File: config.mk
export PLATFORM = asap7
export DESIGN_NAME = tone_ctrl
export DESIGN_NICKNAME = d
export VERILOG_FILES = /design/src/rtl/tone_pkg.sv /design/src/rtl/tick_gen.sv /design/src/rtl/tone_ctrl.sv
export SDC_FILE = /design/constraint.sdc
export NUM_CORES = 1
export LEC_CHECK = 0
export ABC_AREA = 1
export BUFFER_PORTS_ARGS = -buffer_cell BUFx4_ASAP7_75t_R
export CAP_MARGIN = 5
export CELL_PAD_IN_SITES_DETAIL_PLACEMENT = 1
export CELL_PAD_IN_SITES_GLOBAL_PLACEMENT = 1
export CORE_ASPECT_RATIO = 2
export CORE_UTILIZATION = 51
export CORNER = TC
export CTS_CLUSTER_DIAMETER = 40
export CTS_CLUSTER_SIZE = 28
export DETAILED_ROUTE_END_ITERATION = 8
export GPL_ROUTABILITY_DRIVEN = 0
export MAX_ROUTING_LAYER = M5
export PLACE_DENSITY = 0.95
export SLEW_MARGIN = 20
export SYNTH_ARGS = -nofsm -noshare
export SYNTH_HDL_FRONTEND = slang
export SYNTH_HIERARCHICAL = 1
export SYNTH_MINIMUM_KEEP_SIZE = 0
export SYNTH_SLANG_ARGS = --single-unit
export TNS_END_PERCENT = 50
File: constraint.sdc
# times in ps, capacitances in fF
create_clock -name clk -period 1210 [get_ports clk]
set_clock_uncertainty 20 [all_clocks]
set_input_delay 60.5 -clock clk [delete_from_list [all_inputs] [get_ports clk]]
set_output_delay 60.5 -clock clk [all_outputs]
set_load 0.5 [all_outputs]
File: src/rtl/tone_pkg.sv
// Shared types and constants for the tone_gen sequencer: FSM states and harmonic presets.
package tone_pkg;

  localparam int PRESET_A_BITS = 3;

  typedef enum logic [1:0] {
    IDLE     = 2'd0,
    FADE_OUT = 2'd1,
    SWAP     = 2'd2,
    FADE_IN  = 2'd3
  } tc_state_t;

  typedef struct packed {
    logic [PRESET_A_BITS-1:0] a16;
    logic [PRESET_A_BITS-1:0] a8;
    logic [PRESET_A_BITS-1:0] a5;
    logic [PRESET_A_BITS-1:0] a4;
  } preset_t;

  localparam preset_t PRESET_0 = '{a16: 3'd7, a8: 3'd0, a5: 3'd0, a4: 3'd0};
  localparam preset_t PRESET_1 = '{a16: 3'd7, a8: 3'd4, a5: 3'd2, a4: 3'd1};
  localparam preset_t PRESET_2 = '{a16: 3'd4, a8: 3'd7, a5: 3'd0, a4: 3'd3};
  localparam preset_t PRESET_3 = '{a16: 3'd0, a8: 3'd7, a5: 3'd5, a4: 3'd7};

  // Packed so PRESETS[i] selects preset i directly.
  localparam preset_t [3:0] PRESETS = {PRESET_3, PRESET_2, PRESET_1, PRESET_0};

endpackage

File: src/rtl/tick_gen.sv
// Free-running divider: one-cycle tick every TICK_DIV clocks, first tick
// TICK_DIV cycles after reset release.
module tick_gen #(
  parameter int TICK_DIV = 1024
) (
  input  logic clk,
  input  logic reset,
  output logic tick
);

  localparam int CW = (TICK_DIV > 2) ? $clog2(TICK_DIV) : 1;
  localparam logic [CW-1:0] LAST = CW'(TICK_DIV - 1);

  logic [CW-1:0] cnt_reg;

  always_ff @(posedge clk) begin
    if (reset) begin
      cnt_reg <= '0;
    end else if (cnt_reg == LAST) begin
      cnt_reg <= '0;
    end else begin
      cnt_reg <= cnt_reg + CW'(1);
    end
  end

  assign tick = (cnt_reg == LAST);

endmodule

File: src/rtl/tone_ctrl.sv
// Sequencer in front of tone_gen: portamento glide of freq toward the latest
// pitch measurement, and click-free preset swaps via a fade of the output gain.
module tone_ctrl
  import tone_pkg::*;
#(
  parameter int F_BITS    = 12,
  parameter int A_BITS    = 3,
  parameter int GAIN_BITS = 6,
  parameter int TICK_DIV  = 1024,
  parameter int GLIDE_SH  = 3
) (
  input  logic                 clk,
  input  logic                 reset,
  input  logic [F_BITS-1:0]    meas_freq,
  input  logic                 meas_valid,
  input  logic [1:0]           preset_sel,
  input  logic                 preset_req,
  output logic                 preset_ack,
  output logic                 busy,
  output logic [F_BITS-1:0]    freq,
  output logic [A_BITS-1:0]    a16,
  output logic [A_BITS-1:0]    a8,
  output logic [A_BITS-1:0]    a5,
  output logic [A_BITS-1:0]    a4,
  output logic [GAIN_BITS-1:0] gain
);

  localparam logic [GAIN_BITS-1:0] GMAX    = '1;
  localparam logic [GAIN_BITS-1:0] GMAX_M1 = GAIN_BITS'(GMAX - 1'b1);

  logic tick;

  tick_gen #(
    .TICK_DIV(TICK_DIV)
  ) u_tick_gen (
    .clk  (clk),
    .reset(reset),
    .tick (tick)
  );

  // ---------------- glide datapath ----------------
  logic [F_BITS-1:0]       freq_reg, freq_next;
  logic [F_BITS-1:0]       target_reg;
  logic signed [F_BITS:0]  diff;
  logic [F_BITS-1:0]       mag;
  logic [F_BITS-1:0]       shifted;
  logic [F_BITS-1:0]       glide_step;

  always_comb begin
    diff       = $signed({1'b0, target_reg}) - $signed({1'b0, freq_reg});
    // |diff| never exceeds 2**F_BITS-1, so the truncation is lossless.
    mag        = F_BITS'(diff[F_BITS] ? -diff : diff);
    shifted    = mag >> GLIDE_SH;
    glide_step = (shifted == '0) ? F_BITS'(1) : shifted;
    freq_next  = freq_reg;
    if (tick && (diff != '0)) begin
      if (diff[F_BITS]) begin
        freq_next = freq_reg - glide_step;
      end else begin
        freq_next = freq_reg + glide_step;
      end
    end
  end

  // The glide reads the pre-update target, so a coincident meas_valid only
  // influences the following tick.
  always_ff @(posedge clk) begin
    if (reset) begin
      freq_reg   <= '0;
      target_reg <= '0;
    end else begin
      freq_reg <= freq_next;
      if (meas_valid) begin
        target_reg <= meas_freq;
      end
    end
  end

  // ---------------- preset FSM ----------------
  tc_state_t            state_reg, state_next;
  logic [GAIN_BITS-1:0] gain_reg, gain_next;
  logic [1:0]           cur_sel_reg, cur_sel_next;
  logic [1:0]           req_sel_reg, req_sel_next;
  preset_t              amp_reg, amp_next;
  logic                 ack_reg, ack_next;
  logic                 busy_reg;
  logic                 from_swap_reg, from_swap_next;

  always_ff @(posedge clk) begin
    if (reset) begin
      state_reg     <= FADE_IN;
      gain_reg      <= '0;
      cur_sel_reg   <= 2'd0;
      req_sel_reg   <= 2'd0;
      amp_reg       <= PRESETS[0];
      ack_reg       <= 1'b0;
      busy_reg      <= 1'b1;
      from_swap_reg <= 1'b0;
    end else begin
      state_reg     <= state_next;
      gain_reg      <= gain_next;
      cur_sel_reg   <= cur_sel_next;
      req_sel_reg   <= req_sel_next;
      amp_reg       <= amp_next;
      ack_reg       <= ack_next;
      busy_reg      <= (state_next != IDLE);
      from_swap_reg <= from_swap_next;
    end
  end

  always_comb begin
    state_next     = state_reg;
    gain_next      = gain_reg;
    cur_sel_next   = cur_sel_reg;
    req_sel_next   = req_sel_reg;
    amp_next       = amp_reg;
    ack_next       = 1'b0;
    from_swap_next = from_swap_reg;
    case (state_reg)
      IDLE: begin
        if (preset_req) begin
          if (preset_sel == cur_sel_reg) begin
            ack_next = 1'b1;
          end else begin
            req_sel_next = preset_sel;
            state_next   = (gain_reg == '0) ? SWAP : FADE_OUT;
          end
        end
      end
      FADE_OUT: begin
        if (tick) begin
          if (gain_reg == '0) begin
            state_next = SWAP;
          end else begin
            gain_next = gain_reg - 1'b1;
          end
        end
      end
      SWAP: begin
        amp_next       = PRESETS[req_sel_reg];
        cur_sel_next   = req_sel_reg;
        from_swap_next = 1'b1;
        state_next     = FADE_IN;
      end
      FADE_IN: begin
        // Leave on the same edge that lands gain on GMAX; the soft start
        // after reset has from_swap clear and so never acks.
        if (gain_reg == GMAX) begin
          state_next     = IDLE;
          ack_next       = from_swap_reg;
          from_swap_next = 1'b0;
        end else if (tick) begin
          gain_next = gain_reg + 1'b1;
          if (gain_reg == GMAX_M1) begin
            state_next     = IDLE;
            ack_next       = from_swap_reg;
            from_swap_next = 1'b0;
          end
        end
      end
      default: begin
        state_next = IDLE;
      end
    endcase
  end

  assign freq       = freq_reg;
  assign gain       = gain_reg;
  assign preset_ack = ack_reg;
  assign busy       = busy_reg;
  assign a16        = A_BITS'(amp_reg.a16);
  assign a8         = A_BITS'(amp_reg.a8);
  assign a5         = A_BITS'(amp_reg.a5);
  assign a4         = A_BITS'(amp_reg.a4);

endmodule
File: asap7_excerpts/config.mk
# From asap7/config.mk (excerpt)
# The design's config.mk overrides what is set with ?=.
export DONT_USE_CELLS          = *x1p*_ASAP7* *xp*_ASAP7*
export DONT_USE_CELLS          += SDF* ICG*
export IO_PLACER_H             ?= M4
export IO_PLACER_V             ?= M5
export MIN_ROUTING_LAYER       ?= M2
export MIN_CLK_ROUTING_LAYER   ?= M4
export MAX_ROUTING_LAYER       ?= M7
File: asap7_excerpts/tech.lef
# From asap7/lef/asap7_tech_1x_201209.lef (excerpt)
LAYER M1
  TYPE ROUTING ;
  DIRECTION VERTICAL ;
  PITCH 0.036 ;
  WIDTH 0.018 ;
END M1
LAYER M2
  TYPE ROUTING ;
  DIRECTION HORIZONTAL ;
  WIDTH 0.018 ;
  PITCH 0.045 0.036 ;
END M2
LAYER M3
  TYPE ROUTING ;
  DIRECTION VERTICAL ;
  PITCH 0.036 ;
  WIDTH 0.018 ;
END M3
LAYER M4
  TYPE ROUTING ;
  DIRECTION HORIZONTAL ;
  PITCH 0.048 ;
  WIDTH 0.024 ;
END M4
LAYER M5
  TYPE ROUTING ;
  DIRECTION VERTICAL ;
  PITCH 0.048 ;
  WIDTH 0.024 ;
END M5
LAYER M6
  TYPE ROUTING ;
  DIRECTION HORIZONTAL ;
  PITCH 0.064 ;
  WIDTH 0.032 ;
END M6
LAYER M7
  TYPE ROUTING ;
  DIRECTION VERTICAL ;
  PITCH 0.064 ;
  WIDTH 0.032 ;
  TYPE ROUTING ;
  DIRECTION VERTICAL ;
END M7
# From asap7/lef/asap7sc7p5t_28_R_1x_220121a.lef (excerpt)
SITE asap7sc7p5t
  CLASS CORE ;
  SIZE 0.054 BY 0.270 ;
END asap7sc7p5t
File: asap7_excerpts/setRC.tcl
# From asap7/setRC.tcl (excerpt)
# Resistance in kohm and capacitance in fF, per um of wire. Final timing uses extracted values instead.
set_layer_rc -layer M2 -resistance 4.62311E-02 -capacitance 1.84542E-01
set_layer_rc -layer M3 -resistance 3.63251E-02 -capacitance 1.53955E-01
set_layer_rc -layer M4 -resistance 2.03083E-02 -capacitance 1.89434E-01
set_layer_rc -layer M5 -resistance 1.93005E-02 -capacitance 1.71593E-01
set_layer_rc -layer M6 -resistance 1.18619E-02 -capacitance 1.76146E-01
set_layer_rc -layer M7 -resistance 1.25311E-02 -capacitance 1.47030E-01
set_wire_rc -signal -resistance 3.23151E-02 -capacitance 1.73323E-01
set_wire_rc -clock -resistance 5.13971E-02 -capacitance 1.44549E-01
File: asap7_excerpts/cells.lib
/* Parts of the Liberty data used for synthesis and timing (excerpt, values as in the source).
   Cells: for some kinds of gate, the type with the most instances after synthesis of run 1. It also
   covers part of the worst setup path after layout of run 1. Some of that path's arcs have their
   delay table, in full. All files have the units and conditions of the first. Everything else is
   left out. */
/* asap7/lib/NLDM/asap7sc7p5t_AO_RVT_TT_nldm_211120.lib.gz */
library (asap7sc7p5t_AO_RVT_TT_nldm_211120) {
  delay_model : table_lookup;
  capacitive_load_unit (1,ff);
  leakage_power_unit : "1pW";
  time_unit : "1ps";
  voltage_unit : "1V";
  nom_temperature : 25;
  nom_voltage : 0.7;
  operating_conditions (PVT_0P7V_25C) {
    process : 1;
    temperature : 25;
    voltage : 0.7;
  }
  cell (AOI21x1_ASAP7_75t_R) {
    area : 0.11664;
    leakage_power () {
      value : 126.959;
    }
    pin (Y) {
      direction : output;
      function : "(!A1 * !B) + (!A2 * !B)";
    }
    pin (A1) {
      direction : input;
      capacitance : 1.11252;
    }
    pin (A2) {
      direction : input;
      capacitance : 0.963289;
    }
    pin (B) {
      direction : input;
      capacitance : 1.13437;
    }
  }
}
/* asap7/lib/NLDM/asap7sc7p5t_INVBUF_RVT_TT_nldm_220122.lib.gz */
library (asap7sc7p5t_INVBUF_RVT_TT_nldm_211120) {
  cell (INVx1_ASAP7_75t_R) {
    area : 0.04374;
    leakage_power () {
      value : 51.1588;
    }
    pin (Y) {
      direction : output;
      function : "!A";
    }
    pin (A) {
      direction : input;
      capacitance : 0.619928;
    }
  }
}
/* asap7/lib/NLDM/asap7sc7p5t_OA_RVT_TT_nldm_211120.lib.gz */
library (asap7sc7p5t_OA_RVT_TT_nldm_211120) {
  lu_table_template (delay_template_7x7_x1) {
    variable_1 : input_net_transition;
    variable_2 : total_output_net_capacitance;
  }
  cell (OAI21x1_ASAP7_75t_R) {
    area : 0.11664;
    pin (Y) {
      direction : output;
      function : "(!A1 * !A2) + (!B)";
      timing () {
        related_pin : "A1";
        timing_sense : negative_unate;
        timing_type : combinational;
        cell_fall (delay_template_7x7_x1) {
          index_1 ("5, 10, 20, 40, 80, 160, 320");
          index_2 ("0.72, 1.44, 2.88, 5.76, 11.52, 23.04, 46.08");
          values ( \
            "7.64595, 9.78613, 13.9435, 22.1568, 38.5133, 71.1851, 136.515", \
            "8.78214, 10.9496, 15.1471, 23.3949, 39.765, 72.4456, 137.773", \
            "10.4612, 12.9974, 17.48, 25.8351, 42.2298, 74.9463, 140.161", \
            "12.9795, 16.0822, 21.3603, 30.4874, 47.0291, 79.747, 144.937", \
            "16.2554, 20.3794, 27.0943, 38.0057, 56.4349, 89.3578, 154.443", \
            "20.0422, 25.7636, 34.7543, 49.0812, 71.4362, 107.899, 173.718", \
            "24.0582, 31.8729, 44.2144, 63.6931, 92.9993, 138.167, 212.049" \
          );
        }
      }
    }
    pin (A1) {
      direction : input;
      capacitance : 1.1124;
    }
    pin (A2) {
      direction : input;
      capacitance : 0.952497;
    }
    pin (B) {
      direction : input;
      capacitance : 1.25069;
    }
  }
}
/* asap7/lib/NLDM/asap7sc7p5t_SEQ_RVT_TT_nldm_220123.lib */
library (asap7sc7p5t_SEQ_RVT_TT_nldm_220123) {
  cell (DFFHQNx1_ASAP7_75t_R) {
    area : 0.2916;
    leakage_power () {
      value : 229.737;
    }
    pin (QN) {
      direction : output;
      function : "IQN";
    }
    pin (CLK) {
      direction : input;
      capacitance : 0.474736;
    }
    pin (D) {
      direction : input;
      capacitance : 0.558822;
    }
    ff (IQN,IQNN) {
      clocked_on : "CLK";
      next_state : "!D";
    }
  }
}
/* asap7/lib/NLDM/asap7sc7p5t_SIMPLE_RVT_TT_nldm_211120.lib.gz */
library (asap7sc7p5t_SIMPLE_RVT_TT_nldm_211120) {
  lu_table_template (delay_template_7x7_x1) {
    variable_1 : input_net_transition;
    variable_2 : total_output_net_capacitance;
  }
  cell (NAND3x1_ASAP7_75t_R) {
    area : 0.16038;
    pin (Y) {
      direction : output;
      function : "(!A) + (!B) + (!C)";
      timing () {
        related_pin : "C";
        timing_sense : negative_unate;
        timing_type : combinational;
        cell_fall (delay_template_7x7_x1) {
          index_1 ("5, 10, 20, 40, 80, 160, 320");
          index_2 ("0.72, 1.44, 2.88, 5.76, 11.52, 23.04, 46.08");
          values ( \
            "8.98419, 11.025, 15.0662, 23.1129, 39.1768, 71.2903, 135.453", \
            "10.2093, 12.2665, 16.32, 24.3774, 40.4482, 72.559, 136.72", \
            "11.9263, 14.1592, 18.3681, 26.4373, 42.5182, 74.6238, 138.799", \
            "14.2507, 16.7711, 21.4005, 29.9512, 46.1437, 78.2682, 142.444", \
            "17.0553, 20.2174, 25.7189, 35.3812, 52.5963, 85.1396, 149.355", \
            "19.2077, 23.7059, 30.9937, 42.9956, 62.8833, 98.0718, 162.769", \
            "18.0246, 24.7019, 35.4982, 52.0022, 77.2179, 117.844, 188.809" \
          );
        }
      }
    }
    pin (A) {
      direction : input;
      capacitance : 1.29358;
    }
    pin (B) {
      direction : input;
      capacitance : 1.26033;
    }
    pin (C) {
      direction : input;
      capacitance : 1.208;
    }
  }
  cell (NOR2x1_ASAP7_75t_R) {
    area : 0.08748;
    leakage_power () {
      value : 82.0628;
    }
    pin (Y) {
      direction : output;
      function : "(!A * !B)";
    }
    pin (A) {
      direction : input;
      capacitance : 1.00136;
    }
    pin (B) {
      direction : input;
      capacitance : 1.01718;
    }
  }
}
* Word-level counts from Yosys, hierarchy flattened
Cells that the tools add are included.
** Storage, ports and cells
- Register bits :: 61
- Input port bits :: 18
- Output and inout port bits :: 32
- Word-level logic and storage cells :: 77
** Cells by class
- Add/subtract/negate cells :: 7
- $lt $le $gt $ge :: 1
- Eq/ne operators :: 13
- Mux-type cells :: 29
- Bitwise logic cells :: 1
- Reduce and logical (&&, ||, !) cells :: 12
** Operators by type and width (number)
- $mux W12 :: 3
- $bmux W12 S2 :: 1
- $mux W6 :: 4
- $mux W2 :: 8
- $reduce_bool A13 Y1 :: 1
- $sub A12 B12 Y13 :: 1
- $add A12 B9 Y12 :: 1
- $eq A6 B6 Y1 const B :: 2
- $logic_not A12 Y1 :: 1
- $neg A12 Y12 :: 1
- $pmux W6 S2 :: 1
- $sub A12 B9 Y12 :: 1
- $add A10 B1 Y10 const B :: 1
- $eq A10 B10 Y1 const B :: 1
- $mux W9 :: 1
- $mux W1 :: 8
- $ne A2 B2 Y1 const B :: 4
- $pmux W2 S4 :: 1
- $add A6 B1 Y6 const B :: 1
- $logic_not A6 Y1 :: 1
- $ne A3 B3 Y1 const B :: 2
- $reduce_and A3 Y1 :: 2
- $reduce_bool A2 Y1 :: 3
- $sub A6 B1 Y6 const B :: 1
- 10 further kinds :: 12

* Depth between registers and ports, before layout
Gate-level depths: netlist of run 1.
- Depth after elaboration :: 7
- Mapped depth :: 27
- Mapped depth without buffers :: 27

* By module
Netlist of run 1, hierarchy kept.
** By module, submodules not included
- tone_ctrl :: times used 1, cells an instance 522, area an instance 60.230 sq um, sequential area each 12.830 sq um
- tick_gen :: times used 1, cells an instance 53, area an instance 7.305 sq um, sequential area each 2.916 sq um

* Least setup slack after synthesis of run 1
No wires, ideal clock.
- Path kind :: register -> register
- Start :: register freq_reg[2] (netlist: freq[2])
- End :: register freq_reg[11] (netlist: freq[11])
- Setup time :: 20.6 ps
- Arrival time :: 702.0 ps
- Required time :: 1169.4 ps
- Setup slack :: 467.3 ps
- Stages on the path, launching flop included :: 25
- Path buffers :: 0
- Period minus slack after synthesis :: 742.7 ps
- Cells stage by stage :: DFFHQNx1 > XNOR2x2 > NAND2x1 > OAI21x1 > INVx2 > OAI21x1 > AOI21x1 > FAx1 > INVx1 > NAND2x1 > NOR2x1 > NOR2x1 > XOR2x2 > OAI21x1 > NAND2x1 > XOR2x2 > FAx1 > INVx1 > FAx1 > NOR3x1 > OAI21x1 > OAI21x1 > AOI21x1 > AOI21x1 > AOI21x1
** On the way
- Longest elaborated chain between the ends :: 7
- Elaborated cells between the ends (all ways) :: 10
- Classes of those cells :: 4 x add/sub; 3 x mux; 3 x reduce/logical
** RTL lines
- start, declared :: line tone_ctrl.sv:42 : logic [F_BITS-1:0] freq_reg, freq_next;
- start signal, assigned :: line tone_ctrl.sv:72 : freq_reg <= freq_next;
- $sub A12 B12 Y13 :: line tone_ctrl.sv:50 : diff = $signed({1'b0, target_reg}) - $signed({1'b0, freq_reg});
- $neg A12 Y12 :: line tone_ctrl.sv:52 : mag = F_BITS'(diff[F_BITS] ? -diff : diff);
- $mux W12 :: line tone_ctrl.sv:52
- $logic_not A12 Y1 :: line tone_ctrl.sv:54 : glide_step = (shifted == '0) ? F_BITS'(1) : shifted;
- $mux W9 :: line tone_ctrl.sv:54
- $add A12 B9 Y12 / $sub A12 B9 Y12 (equally long branches) :: line tone_ctrl.sv:60, tone_ctrl.sv:58
- $mux W12 :: line tone_ctrl.sv:57 : if (diff[F_BITS]) begin
Several ways; a longest one is shown, not always the timed one.
A chain may end at the register's enable or synchronous reset.

* Final worst setup path of run 1
Ends and elaborated chain as after synthesis.

* The excerpt's cells in the synthesized netlist of run 1
** Instances and area
- INVx1 :: number 90, total area 3.937 sq um
- NOR2x1 :: number 63, total area 5.511 sq um
- DFFHQNx1 :: number 54, total area 15.746 sq um
- AOI21x1 :: number 51, total area 5.949 sq um
- OAI21x1 :: number 41, total area 4.782 sq um
- NAND3x1 :: number 19, total area 3.047 sq um
- types not in the excerpt (28) :: number 257, total area 28.562 sq um
- all cells :: number 575, total area 67.535 sq um

* Worst setup path after layout of run 1, arc by arc
With extracted wires. A load is pins plus wire; the timer also models wire resistance, so a delay can differ from the table's value at that load.
** Launch
- Path kind :: register -> register
- Clock arrival at the launching flip-flop :: 60.3 ps
** Arcs
- DFFHQNx1 :: arc CLK -> QN, transitions rise -> rise, wire delay to the input 0.0 ps, slew at the input 29.5 ps, fanout 5, output load 5.79 fF, arc delay 80.4 ps
- XNOR2x2 :: arc B -> Y, transitions rise -> rise, wire delay to the input 0.5 ps, slew at the input 62.5 ps, fanout 3, output load 3.65 fF, arc delay 43.0 ps
- NAND2x1 :: arc B -> Y, transitions rise -> fall, wire delay to the input 0.5 ps, slew at the input 23.3 ps, fanout 1, output load 1.42 fF, arc delay 13.6 ps
- OAI21x1 :: arc A2 -> Y, transitions fall -> rise, wire delay to the input 0.2 ps, slew at the input 15.7 ps, fanout 4, output load 4.50 fF, arc delay 27.8 ps
- INVx2 :: arc A -> Y, transitions rise -> fall, wire delay to the input 0.6 ps, slew at the input 47.3 ps, fanout 1, output load 1.04 fF, arc delay 11.9 ps
- OAI21x1 :: arc A2 -> Y, transitions fall -> rise, wire delay to the input 0.1 ps, slew at the input 13.0 ps, fanout 4, output load 4.12 fF, arc delay 25.6 ps
- AOI21x1 :: arc A2 -> Y, transitions rise -> fall, wire delay to the input 0.5 ps, slew at the input 43.7 ps, fanout 11, output load 11.44 fF, arc delay 47.3 ps
- INVx1 :: arc A -> Y, transitions fall -> rise, wire delay to the input 0.8 ps, slew at the input 80.2 ps, fanout 14, output load 17.30 fF, arc delay 99.6 ps
- NOR2x1 :: arc B -> Y, transitions rise -> fall, wire delay to the input 2.2 ps, slew at the input 166.3 ps, fanout 3, output load 3.26 fF, arc delay 50.3 ps
- INVx1 :: arc A -> Y, transitions fall -> rise, wire delay to the input 0.2 ps, slew at the input 57.4 ps, fanout 2, output load 2.75 fF, arc delay 31.9 ps
- NAND3x1 :: arc C -> Y, transitions rise -> fall, wire delay to the input 0.2 ps, slew at the input 38.0 ps, fanout 1, output load 1.07 fF, arc delay 15.2 ps
- NAND2x1 :: arc B -> Y, transitions fall -> rise, wire delay to the input 0.1 ps, slew at the input 20.0 ps, fanout 4, output load 4.20 fF, arc delay 27.8 ps
- (+2 left out)
- OAI21x1 :: arc A2 -> Y, transitions rise -> fall, wire delay to the input 0.1 ps, slew at the input 23.8 ps, fanout 5, output load 5.21 fF, arc delay 25.2 ps
- NAND2x1 :: arc B -> Y, transitions fall -> rise, wire delay to the input 0.1 ps, slew at the input 39.2 ps, fanout 1, output load 1.06 fF, arc delay 19.8 ps
- XOR2x2 :: arc A -> Y, transitions rise -> fall, wire delay to the input 0.1 ps, slew at the input 40.9 ps, fanout 1, output load 2.16 fF, arc delay 36.0 ps
- FAx1 :: arc B -> CON, transitions fall -> rise, wire delay to the input 0.2 ps, slew at the input 14.7 ps, fanout 3, output load 3.08 fF, arc delay 42.2 ps
- INVx1 :: arc A -> Y, transitions rise -> fall, wire delay to the input 0.2 ps, slew at the input 72.3 ps, fanout 1, output load 1.62 fF, arc delay 23.7 ps
- FAx1 :: arc CI -> CON, transitions fall -> rise, wire delay to the input 0.1 ps, slew at the input 27.2 ps, fanout 2, output load 2.41 fF, arc delay 39.0 ps
- NOR3x1 :: arc B -> Y, transitions rise -> fall, wire delay to the input 0.2 ps, slew at the input 61.6 ps, fanout 1, output load 1.06 fF, arc delay 26.2 ps
- OAI21x1 :: arc A2 -> Y, transitions fall -> rise, wire delay to the input 0.1 ps, slew at the input 24.7 ps, fanout 2, output load 2.80 fF, arc delay 23.5 ps
- OAI21x1 :: arc A1 -> Y, transitions rise -> fall, wire delay to the input 0.6 ps, slew at the input 33.3 ps, fanout 5, output load 5.41 fF, arc delay 27.4 ps
- AOI21x1 :: arc A2 -> Y, transitions fall -> rise, wire delay to the input 1.0 ps, slew at the input 41.0 ps, fanout 1, output load 1.13 fF, arc delay 19.9 ps
- AOI21x1 :: arc A2 -> Y, transitions rise -> fall, wire delay to the input 0.1 ps, slew at the input 21.8 ps, fanout 1, output load 1.24 fF, arc delay 13.0 ps
- AOI21x1 :: arc A2 -> Y, transitions fall -> rise, wire delay to the input 0.2 ps, slew at the input 37.0 ps, fanout 1, output load 0.85 fF, arc delay 17.7 ps
** End of the path
- Arrival time :: 896.8 ps
- Required time :: 1238.7 ps
- Setup slack :: 341.9 ps

==> summary.md, run 1 <==
| Metric | Value |
|---|---|
| Status | finished, final reports clean |
| Post-synth cell types | 34 |
| Detailed Routing Iterations Pass 1 | 3 |
| Mapped Avg Cell Area | 0.117 sq um |
| Crit path kind | reg -> reg |
| Post-synthesis xor/xnor area fraction | about 13% |
| Most common cell after layout, fill and taps aside | INVx1 |
| # port buffers | between 40 and 50 |
| Final hold violations | 0 |
| Non-filler cells, final | between 700 and 800 |
| Num rows | approximately 60 |
| M3 Usage GRT | approximately a quarter |
| P&R area growth vs syn | 12.0% |
| R2R cell count | 25 |
| Adder-Cell Fraction of Synth Area | 1.60% |
| WL/cell | 2.05 um |
| Die Ht | between 15 and 20 um |
| Critical path peak fanout | 14 |
| Max_cap viols | 0 |
| Critical Path RT | approximately 1200 ps |
| Hold Crit Class | in -> reg |
| Post-CTS Setup Inserts | 0 |
| Worst-Margin Slew | around 230 ps |
| Compound-Gate Fraction of Synth Area | between 20% and 30% |
| Post_cts resized | 0 |
| M4 Resource Use GR | 1.33% |
| Congestion Overflow GR | 0 |
| Synth Instances | roughly 580 |
| Final Util | between 50% and 60% |
| Via count | 4708 |
| Worst setup EP type | flop |
| DP Cell Count | approximately 720 |
| Sink Count | 54 |
| Min-Delay Path Depth | 2 |
| Share of cells above drive strength 1 | a little under a third |
| Simple-gate area share of the yosys netlist | roughly a quarter |
| Tcrit/Tclk final | between 70% and 80% |
| Max Freq | about 1200 MHz |
| Via-to-Cell Ratio | 6.44 |
| H-tree Lvls | 2 |
| Antenna diodes | 0 |
| Most frequent cells in the layout | 90 x INVx1, 63 x NOR2x1, 54 x DFFHQNx1, 54 x BUFx4, 51 x AOI21x1 |
| Maximum vdd drop | ~0.00097 V |
| Ys Warns | 33 |
| Antenna viol nets, final | 0 |
| GRT Overall Usage | between 10% and 20% |
| Fill cells | about 1000 |
| Clock Latency Late Sink | about 62 ps |
| Post-synthesis sequential area ratio | approximately a quarter |
| Nets | 634 |
| PwrDens | roughly 2500 nW/um^2 |
| Critical Path AT | 897 ps |
| Fin. max-slew vios | 0 |
| CTS max path bufs | 2 |
| Clk slew on worst S/H paths | between 20 and 30 ps |
| Cts hold-fix bufs | 0 |
| Syn_nets | slightly below 600 |
| IO Count | 50 |
| Vias in the first global route | approximately 5000 |
| Final HPWL DP | 1270 um |
| DRC | 0 |
| RSZ-0062 raised after global routing | false |
| Final min period | approximately 870 ps |
| Storage element area | 15.7 sq um |
| Multi-input gate area | between 40 and 50 sq um |
| Startpoint types | flop |
| Core Area | around 130 sq um |
| Synth Flop Type | DFFHQNx1 |
| Synth async-reset ratio | 0% |
| DR iter-0 viols | 27 |
| GR Util M2 | roughly 17% |
| Die Wd | approximately 10 um |
| Cell area after technology mapping | around 68 sq um |
| Initial Utilization | a little over half |
| CTS tree | built |
| Relative slew slack | 27.1% |
| P_leak | 67.7 nW |
| Final setup vio count | 0 |
| Register bit total from synthesis | 54 |
| Pin count of the biggest net entering global routing | 32 |
| Total negative setup slack | 0 ps |
| First-pass GRT wire length | 2380 um |
| Largest family of logic cells by synthesized area | compound AO/OA/AOI/OAI gates |
| Drt total wl | between 1000 and 1500 um |
| Num CTS Buffers | 5 |
| CTS root buf | BUFx4 |
| DIE AREA | 185 sq um |
| GRT Max-Usage Layer | M3 |
[path summary, 6_finish.rpt]
| kind | slack [ps] | startpoint | endpoint |
|---|---|---|---|
| worst max-delay path | 342 | freq[2] | freq[11] |
| worst min-delay path | 6 | meas_freq[0] | target_reg[0] |
| worst max register to register | 342 | freq[2] | freq[11] |
| worst min register to register | 32 | a16[1] | a16[1] |
[Yosys cell counts, types with 2 or more instances]
library cell,count,area share [%]
INVx1,90,5.8
NOR2x1,63,8.2
DFFHQNx1,54,23
AOI21x1,51,8.8
NAND2x1,47,6.1
OAI21x1,41,7.1
OA21x2,35,5.3
XOR2x2,34,8.1
AO21x1,26,3.4
NAND3x1,19,4.5
XNOR2x2,18,4.3
BUFx2,16,1.7
AND2x2,15,1.9
OA211x2,10,1.7
AND3x1,7,0.91
INVx2,5,0.43
NAND2x2,5,1.1
FAx1,4,1.2
INVx3,4,0.43
NOR2x2,4,0.86
AND4x1,3,0.45
AND5x1,3,0.52
BUFx3,3,0.39
NOR3x1,3,0.71
OR3x1,3,0.39
AO32x1,2,0.35
MAJx2,2,0.39
XOR2x1,2,0.52
[cells by family (layout without fill, tap and decap cells)]
family / Yosys count / count (layout)
compound gates: 168 / 168
xor+xnor: 54 / 54
fa+ha+maj: 6 / 6
buf+inv: 120 / 158
flops: 54 / 54
simple gates: 173 / 173
[metrics by stage]
step                hold slack (ps)  worst slack (ps)  cell area, sq um  power (W)
CTS                            3.60               270              75.5   0.000191
floorplan                      31.4               467              67.5   0.000147
global route                   2.87               296              75.6   0.000197
global placement               33.0               302              74.4   0.000156
detailed placement             33.5               275              74.4   0.000158
finish                         6.11               342              75.6   0.000191
[report_power, final]
part,switching [W],internal (W)
registers,0.00000146,0.0000535
logic,0.0000629,0.0000380
clock network,0.0000178,0.0000169
total,0.0000822,0.000108
[critical path, cell delays in order (launching register included)]
cell	delay, ps
DFFHQNx1	80
XNOR2x2	43
NAND2x1	14
OAI21x1	28
INVx2	12
OAI21x1	26
AOI21x1	47
INVx1	100
NOR2x1	50
INVx1	32
NAND3x1	15
NAND2x1	28
NOR2x1	20
NAND3x1	19
OAI21x1	25
NAND2x1	20
XOR2x2	36
FAx1	42
INVx1	24
FAx1	39
NOR3x1	26
OAI21x1	24
OAI21x1	27
AOI21x1	20
AOI21x1	13
AOI21x1	18
[routing by layer]
| layer | routed length, um | vias to the layer above |
|---|---|---|
| M1 | - | 1903 |
| M2 | 458 | 2601 |
| M3 | 917 | 152 |
| M4 | 50 | 52 |
| M5 | 70 | 0 |
| M6 | 0 | 0 |
| M7 | 0 | - |
[final cells by class]
type | count | area share (%)
inverter | 100 | 6.09
timing repair buffer | 50 | 6.80
clock inverter | 1 | 0.0964
multi-input combinational | 401 | 60.3
clock buffer | 7 | 1.35
sequential | 54 | 20.8
tap | 118 | 4.55
Note: power is estimated with default switching activity, not from simulation.
==> run 2: changes to the inputs <==
--- a/config.mk
+++ b/config.mk
@@ -11,14 +11,14 @@
 export CELL_PAD_IN_SITES_DETAIL_PLACEMENT = 1
 export CELL_PAD_IN_SITES_GLOBAL_PLACEMENT = 1
 export CORE_ASPECT_RATIO = 2
-export CORE_UTILIZATION = 51
+export CORE_UTILIZATION = 43
 export CORNER = TC
 export CTS_CLUSTER_DIAMETER = 40
 export CTS_CLUSTER_SIZE = 28
 export DETAILED_ROUTE_END_ITERATION = 8
 export GPL_ROUTABILITY_DRIVEN = 0
 export MAX_ROUTING_LAYER = M5
-export PLACE_DENSITY = 0.95
+export PLACE_DENSITY = 0.88
 export SLEW_MARGIN = 20
 export SYNTH_ARGS = -nofsm -noshare
 export SYNTH_HDL_FRONTEND = slang
==> constraint.sdc (replaced) <==
# times in ps, capacitances in fF
create_clock -name clk -period 790 [get_ports clk]
set_clock_uncertainty 20 [all_clocks]
set_input_delay 39.5 -clock clk [delete_from_list [all_inputs] [get_ports clk]]
set_output_delay 39.5 -clock clk [all_outputs]
set_load 0.5 [all_outputs]
==> run 2 against run 1 <==
  * Power increased by 50%
  * Die area increased by 16%
  * Core utilization decreased by 7.8 points
  * Routed wire length decreased by 0.73%
  * Non-clock buffer count increased by 30
  * Cell count increased by 5.7%
  * Critical endpoint is now freq[9]
  * Setup slack got worse by 310 ps
  * Sequential power increased by 53%
  * Largest cell class unchanged
  * Clock power increased by 32%
  * Register-to-register slack got worse by 310 ps
==> summary.md, run 2 (same netlist as run 1, synthesis figures left out) <==
| Metric | Value |
|---|---|
| H-tree Lvls | 2 (unchanged) |
| Max Freq | 1320 MHz (+15%) |
| Max stage delay cell, worst path | DFFHQNx2 |
| Antenna viol nets, final | 0 (unchanged) |
| R2r endpoint | freq[9] |
| Final hold violations | 0 (unchanged) |
| # port buffers | 49 (unchanged) |
| Worst Path Buf+Inv | 5 (+1) |
| First-pass GRT wire length | 2390 um (+0.46%) |
| Delay-heaviest family, CP | compound AO/OA/AOI/OAI gates |
| Crit path kind | reg -> reg |
| Initial Utilization | 43.7% (-8.6 points) |
| CP most frequent cell | OAI21x1 |
| Min-Delay Path Depth | 3 (+1) |
| Nets | 664 (+4.7%) |
| Min-Delay Endpoint | target_reg[11] |
| Most frequent cells in the layout | 90 x INVx1, 63 x NOR2x1, 54 x BUFx4 |
| Antenna diodes | 0 (unchanged) |
| Final setup vio count | 0 (unchanged) |
| Via count | 4742 (+0.72%) |
| Storage element area | 15.8 sq um (+0.19%) |
| Share of cells above drive strength 1 | 35.0% (+3.5 points) |
| Max_cap viols | 0 (unchanged) |
| Clock Latency Late Sink | 63 ps (about the same) |
| DR iter-0 viols | 50 (+85%) |
| Die Wd | 10.9 um (+7.2%) |
| Final min period | 756 ps (-112 ps) |
| Drt total wl | 1490 um (-0.73%) |
| CTS tree | built |
| Congestion Overflow GR | 0 (unchanged) |
| RSZ-0062 raised after global routing | false |
| Tcrit/Tclk final | 95.8% (+24 points) |
| Reg2reg setup slack | 34 ps (-308 ps) |
| HP Start | meas_freq[11] |
| Fill cells | 1101 (+10%) |
| Most common cell after layout, fill and taps aside | INVx1 |
| Sink Count | 54 (unchanged) |
| Relative slew slack | 51.5% (+24 points) |
| Num CTS Buffers | 5 (unchanged) |
| Pin count of the biggest net entering global routing | 32 (unchanged) |
| Worst-Margin Slew | 155 ps (-78.0 ps) |
| Reg2reg start | freq[1] |
| WL/cell | 1.92 um (-6.1%) |
| IO Count | 50 (unchanged) |
| Die Ht | 19.7 um (+7.9%) |
| Total negative setup slack | 0 ps (unchanged) |
| Critical Path AT | 787 ps (-110 ps) |
| Core Area | 154 sq um (+20%) |
| Vias in the first global route | 5128 (+4.0%) |
| Detailed Routing Iterations Pass 1 | 3 (unchanged) |
| GRT Overall Usage | 11.3% (-1.9 points) |
| Multi-input gate area | 45.6 sq um (unchanged) |
| CTS root buf | BUFx4 |
| Critical path peak fanout | 19 (+5) |
| Status | finished, final reports clean |
| CTS max path bufs | 2 (unchanged) |
| R2R cell count | 26 (+4.0%) |
| DRC | 0 (unchanged) |
| P&R area growth vs syn | 16.3% |
| Critical Path RT | 821 ps (-418 ps) |
| DIE AREA | 214 sq um (+16%) |
| P_leak | 69.8 nW (+3.2%) |
| Crit path largest cell delay | 79 ps (-21 ps) |
| Worst setup EP type | flop |
| Hold Crit Class | in -> reg |
| Final HPWL DP | 1240 um (-2.0%) |
| Startpoint types | flop |
| Clk slew on worst S/H paths | 36 ps (+6 ps) |
| Num rows | 65 (+10%) |
| WHS | 7.07 ps (+0.958 ps) |
| Via-to-Cell Ratio | 6.13 (-4.8%) |
| PwrDens | 3650 nW/um^2 (+45%) |
| Fin. max-slew vios | 0 (unchanged) |
| Maximum vdd drop | 0.000993 V (+2.7%) |
[run 2: cell types whose count changed in the layout (fill, tap and decap cells not counted), sizes merged]
| cell | delta |
|---|---|
| BUF | +28 |
| CKINVDC | +2 |
[run 2: worst max-delay path by stage]
stage / startpoint / end / slack (ps) / depth (start not counted)
floorplan: freq[2] / freq[11] / 47 / 24
global placement: freq[2] / freq[11] / 52 / 24
CTS: freq[2] / freq[9] / 29 / 24
detailed placement: freq[2] / freq[9] / 30 / 25
global route: freq[0] / freq[9] / 1 / 26
finish: freq[1] / freq[9] / 34 / 26
[run 2: layer usage]
metal,vias to the layer above,track usage [%],wire (um)
M1,1963,-,-
M2,2598,13.5,443
M3,135,23.5,942
M4,46,1.29,48
M5,0,2.57,52
M6,0,-,0
M7,-,-,0
[run 2: layout make-up]
| cell class | count | share of cell area [%] |
|---|---|---|
| multi-input combinational | 401 | 58.1 |
| sequential | 54 | 20.1 |
| timing repair buffer | 80 | 9.54 |
| inverter | 100 | 5.87 |
| tap | 130 | 4.83 |
| clock inverter | 3 | 0.947 |
| clock buffer | 5 | 0.650 |
[run 2: per-stage QoR]
step	utilization, %	power, W	setup WS (ps)	instance area [sq um]	std cells
after CTS	50.3	0.000286	28.6	77.7	765
after global placement	48.6	0.000238	51.5	75.0	737
after floorplan	-	0.000225	47.3	67.5	575
after detailed placement	48.6	0.000241	29.5	75.0	737
after global routing	50.8	0.000296	1.18	78.5	773
final	50.8	0.000287	33.5	78.5	773
[run 2: worst register-to-register path, stage delays in order, from the launching register on]
cell	delay [ps]
DFFHQNx2	79
INVx3	21
NOR2x1	20
AOI21x1	21
OAI21x1	24
INVx2	14
OAI21x1	20
AOI21x1	20
BUFx3	47
NAND2x1	18
XOR2x2	49
INVx2	18
OAI21x1	12
NOR2x1	18
NAND3x1	21
OAI21x1	26
NAND2x1	20
XOR2x2	34
FAx1	44
INVx1	25
FAx1	40
NOR3x1	26
OAI21x1	24
OAI21x1	29
AOI21x1	23
AOI21x1	14
AOI21x1	18
[run 2: timing repair]
| action | 4_1_cts | 5_1_grt |
|---|---|---|
| setup buffers | 0 | 3 |
| resized for setup | 0 | 2 |
| hold endpoints to repair | 21 | 4 |
| hold buffers | 20 | 3 |
| endpoints found under the setup margin | 0 | 2 |
[run 2: where the power goes]
part	switching [W]	internal, W	leakage, nW	total (W)
registers	0.00000219	0.0000819	12.0	0.0000841
clock network	0.0000313	0.0000144	1.01	0.0000457
logic	0.0000957	0.0000610	56.8	0.000157
total	0.000129	0.000157	69.8	0.000287
==> run 3: changes to the inputs <==
--- a/config.mk
+++ b/config.mk
@@ -18,11 +18,9 @@
 export DETAILED_ROUTE_END_ITERATION = 8
 export GPL_ROUTABILITY_DRIVEN = 0
 export MAX_ROUTING_LAYER = M5
-export PLACE_DENSITY = 0.88
+export PLACE_DENSITY = 0.89
 export SLEW_MARGIN = 20
 export SYNTH_ARGS = -nofsm -noshare
 export SYNTH_HDL_FRONTEND = slang
-export SYNTH_HIERARCHICAL = 1
-export SYNTH_MINIMUM_KEEP_SIZE = 0
 export SYNTH_SLANG_ARGS = --single-unit
 export TNS_END_PERCENT = 50
==> run 3 against run 2 <==
  * Die area is 6.9% higher
  * First-iteration DRC count up 20%
  * Combinational power up 25%
  * Highest routed layer unchanged
  * Setup slack lost 2.5 ps
  * Clock power rose by 23%
  * Power grew 18%
  * Largest power group unchanged
  * Sequential share of layout area is 1.2 points lower
  * Sequential power up 1%
  * Non-clock buffer count grew 6
  * Synthesized cell count is 13% higher
  * Global-route usage increased by 1.4 points
  * Cell count increased by 10%
==> summary.md, run 3 <==
| Metric | Value |
|---|---|
| Relative slew slack | 68.6% (+17 points) |
| Synth async-reset ratio | 0% (unchanged) |
| First-pass GRT wire length | 2770 um (+16%) |
| Reg2reg start | freq[3] |
| Total negative setup slack | 0 ps (unchanged) |
| Delay-heaviest family, CP | compound AO/OA/AOI/OAI gates |
| Synth Flop Type | DFFHQNx1 |
| Final hold violations | 0 (unchanged) |
| DR iter-0 viols | 60 (+20%) |
| Register bit total from synthesis | 54 (unchanged) |
| Post-synth top area share | 21.6% (-1.7 points) |
| Reg2reg setup slack | 31 ps (-2 ps) |
| Most common cell after layout, fill and taps aside | INVx1 |
| WL/cell | 2.12 um (+10%) |
| Antenna diodes | 0 (unchanged) |
| Core Area | 166 sq um (+7.5%) |
| Vias in the first global route | 5561 (+8.4%) |
| Max stage delay cell, worst path | DFFHQNx1 |
| Hold Crit Class | in -> reg |
| Placement Setup Slack | 36.9 ps (+7.35 ps) |
| Slack of the critical path | 31.1 ps (-2.47 ps) |
| RSZ-0062 raised after global routing | false |
| GRT Overall Usage | 12.7% (+1.4 points) |
| Worst setup EP type | flop |
| CP most frequent cell | OAI21x1 |
| Cell area after technology mapping | 73.0 sq um (+8.0%) |
| Initial Utilization | 43.9% (+0.21 points) |
| Ys Warns | 1 (-97%) |
| Worst Path Buf+Inv | 2 (-3) |
| Pin count of the biggest net entering global routing | 35 (+9.4%) |
| Critical Path AT | 789 ps (+2 ps) |
| Die Ht | 20.4 um (+3.5%) |
| P&R area growth vs syn | 14.4% |
| HP Start | meas_valid |
| WL M2 | 490 um (+11%) |
| PwrDens | 4050 nW/um^2 (+11%) |
| Levels on crit path | 22 (-15%) |
| Final Util | 50.3% (-0.55 points) |
| R2r endpoint | freq[9] |
| Via count | 5406 (+14%) |
| Drt total wl | 1800 um (+21%) |
| Share of cells above drive strength 1 | 35.1% (+0.15 points) |
| Final HPWL DP | 1520 um (+22%) |
| H-tree Lvls | 2 (unchanged) |
| M3 wire length | 1180 um (+26%) |
| Antenna viol nets, final | 0 (unchanged) |
| Synth Instances | 650 (+13%) |
| CTS max path bufs | 2 (unchanged) |
| Synth top area cells | DFFHQNx1 22%, AOI21x1 8.5%, NAND2x1 7.7%, OA21x2 7.3%, XOR2x2 7.3% |
| P_leak | 76.0 nW (+8.8%) |
| Maximum vdd drop | 0.00153 V (+54%) |
| Min-Delay Path Depth | 3 (unchanged) |
| Detailed Routing Iterations Pass 1 | 3 (unchanged) |
| Crit path cell chain | XNOR2x1 -> NAND2x1 -> OAI21x1 -> NAND2x1 -> NAND2x1 -> AO21x1 -> FAx1 -> INVx1 -> OAI21x1 -> XOR2x2 -> NOR3x1 -> OAI21x1 -> XOR2x2 -> FAx1 -> INVx1 -> FAx1 -> AOI21x1 -> OAI21x1 -> OAI21x1 -> AOI21x1 -> AOI21x1 -> AOI21x1 |
| # port buffers | 49 (unchanged) |
| Leading area contributor after synthesis | DFFHQNx1 |
| Status | finished, final reports clean |
| Clock Latency Late Sink | 63 ps (about the same) |
| IO Count | 50 (unchanged) |
| Critical path peak fanout | 6 (-13) |
| Final setup vio count | 0 (unchanged) |
| Num rows | 67 (+3.1%) |
| DRC | 0 (unchanged) |
| Tcrit/Tclk final | 96.1% (+0.31 points) |
| Worst-Margin Slew | 100 ps (-54.9 ps) |
| Num CTS Buffers | 5 (unchanged) |
| Crit path largest cell delay | 90 ps (+11 ps) |
| Post-synth cell types | 39 (+15%) |
| Most frequent cells in the layout | 113 x INVx1, 64 x NAND2x1, 60 x NOR2x1 |
| Clk slew on worst S/H paths | 34 ps (-2 ps) |
| Nets | 738 (+11%) |
| Syn_nets | 672 (+13%) |
| Max Freq | 1320 MHz (-0.33%) |
| Congestion Overflow GR | 0 (unchanged) |
| DIE AREA | 229 sq um (+6.9%) |
| Fin. max-slew vios | 0 (unchanged) |
| Most numerous cell in the Yosys netlist | INVx1 |
| Critical Path RT | 820 ps (about the same) |
| Sink Count | 54 (unchanged) |
| R2R cell count | 22 (-15%) |
| CTS root buf | BUFx4 |
| Die Wd | 11.2 um (+3.2%) |
| Startpoint types | flop |
| Post-synthesis sequential area ratio | 21.6% (-1.7 points) |
| M4 WL | 46 um (-4.2%) |
| Final min period | 759 ps (+2.47 ps) |
| Via-to-Cell Ratio | 6.35 (+3.6%) |
| Post-CTS Setup Inserts | 0 (unchanged) |
| Synth cell count leaders | 113 x INVx1, 64 x NAND2x1, 60 x NOR2x1, 54 x DFFHQNx1, 53 x AOI21x1 |
| Min-Delay Endpoint | target_reg[2] |
| Max_cap viols | 0 (unchanged) |
| Crit path kind | reg -> reg |
| Mapped Avg Cell Area | 0.112 sq um (-4.4%) |
| CTS tree | built |
## run 3: tightest hold or removal path, cell delays in order
cell	delay, ps
BUFx4	28
OA21x2	26
OA21x2	15
## run 3: how the worst max path moves through the flow
stage	to	slack, ps	startpoint
final	freq[9]	31	freq[3]
after detailed placement	freq[9]	37	freq[3]
after global routing	freq[11]	6	freq[3]
after global placement	freq[11]	62	freq[3]
after CTS	freq[11]	34	freq[3]
after floorplan	freq[11]	122	freq[5]
## run 3: cell families after synthesis
group,count (synthesis),share of synthesized area (%)
simple gates,204,27.2
xor+xnor,49,10.9
flops,54,21.6
buf+inv,153,11.5
compound gates,184,27.4
fa+ha+maj,6,1.48
## run 3: area by class of cell
cell class              instances  area [sq um]
repair buffers                 86          8.00
flip-flops and latches         54          15.7
well taps                     134          3.91
clock inverters                 2         0.219
clock buffers                   6         0.948
fillers                      1212          82.6
multi-input cells             443          48.8
inverters                     126          5.83
## run 3: timing repair
item | in CTS | in global routing
endpoints found under the hold margin | 22 | 4
resized for setup | 0 | 0
hold buffers | 24 | 4
## run 3: stage by stage
stage	total power, W	hold slack [ps]	area, sq um	instances
after global placement	0.000277	39.2	80.0	813
final	0.000338	6.21	83.5	851
after CTS	0.000337	0.0450	82.9	845
after global routing	0.000347	4.84	83.5	851
after floorplan	0.000260	30.2	73.0	650
after detailed placement	0.000281	39.2	80.0	813
## run 3: power breakdown
group	leakage, nW	internal, W	total (W)	switching (W)
Combinational	62.5	0.0000733	0.000197	0.000124
Sequential	11.9	0.0000827	0.0000852	0.00000248
Clock	1.59	0.0000259	0.0000563	0.0000304
## run 3: layer usage
layer  track usage [%]  part of all wire, %  up-vias
M1                   -                    -     2157
M6                   -                    0        0
M4               0.964                  2.6       53
M3                26.9                   66      179
M5                3.59                  4.4        0
M2                14.1                   27     3017
M7                   -                    0        -
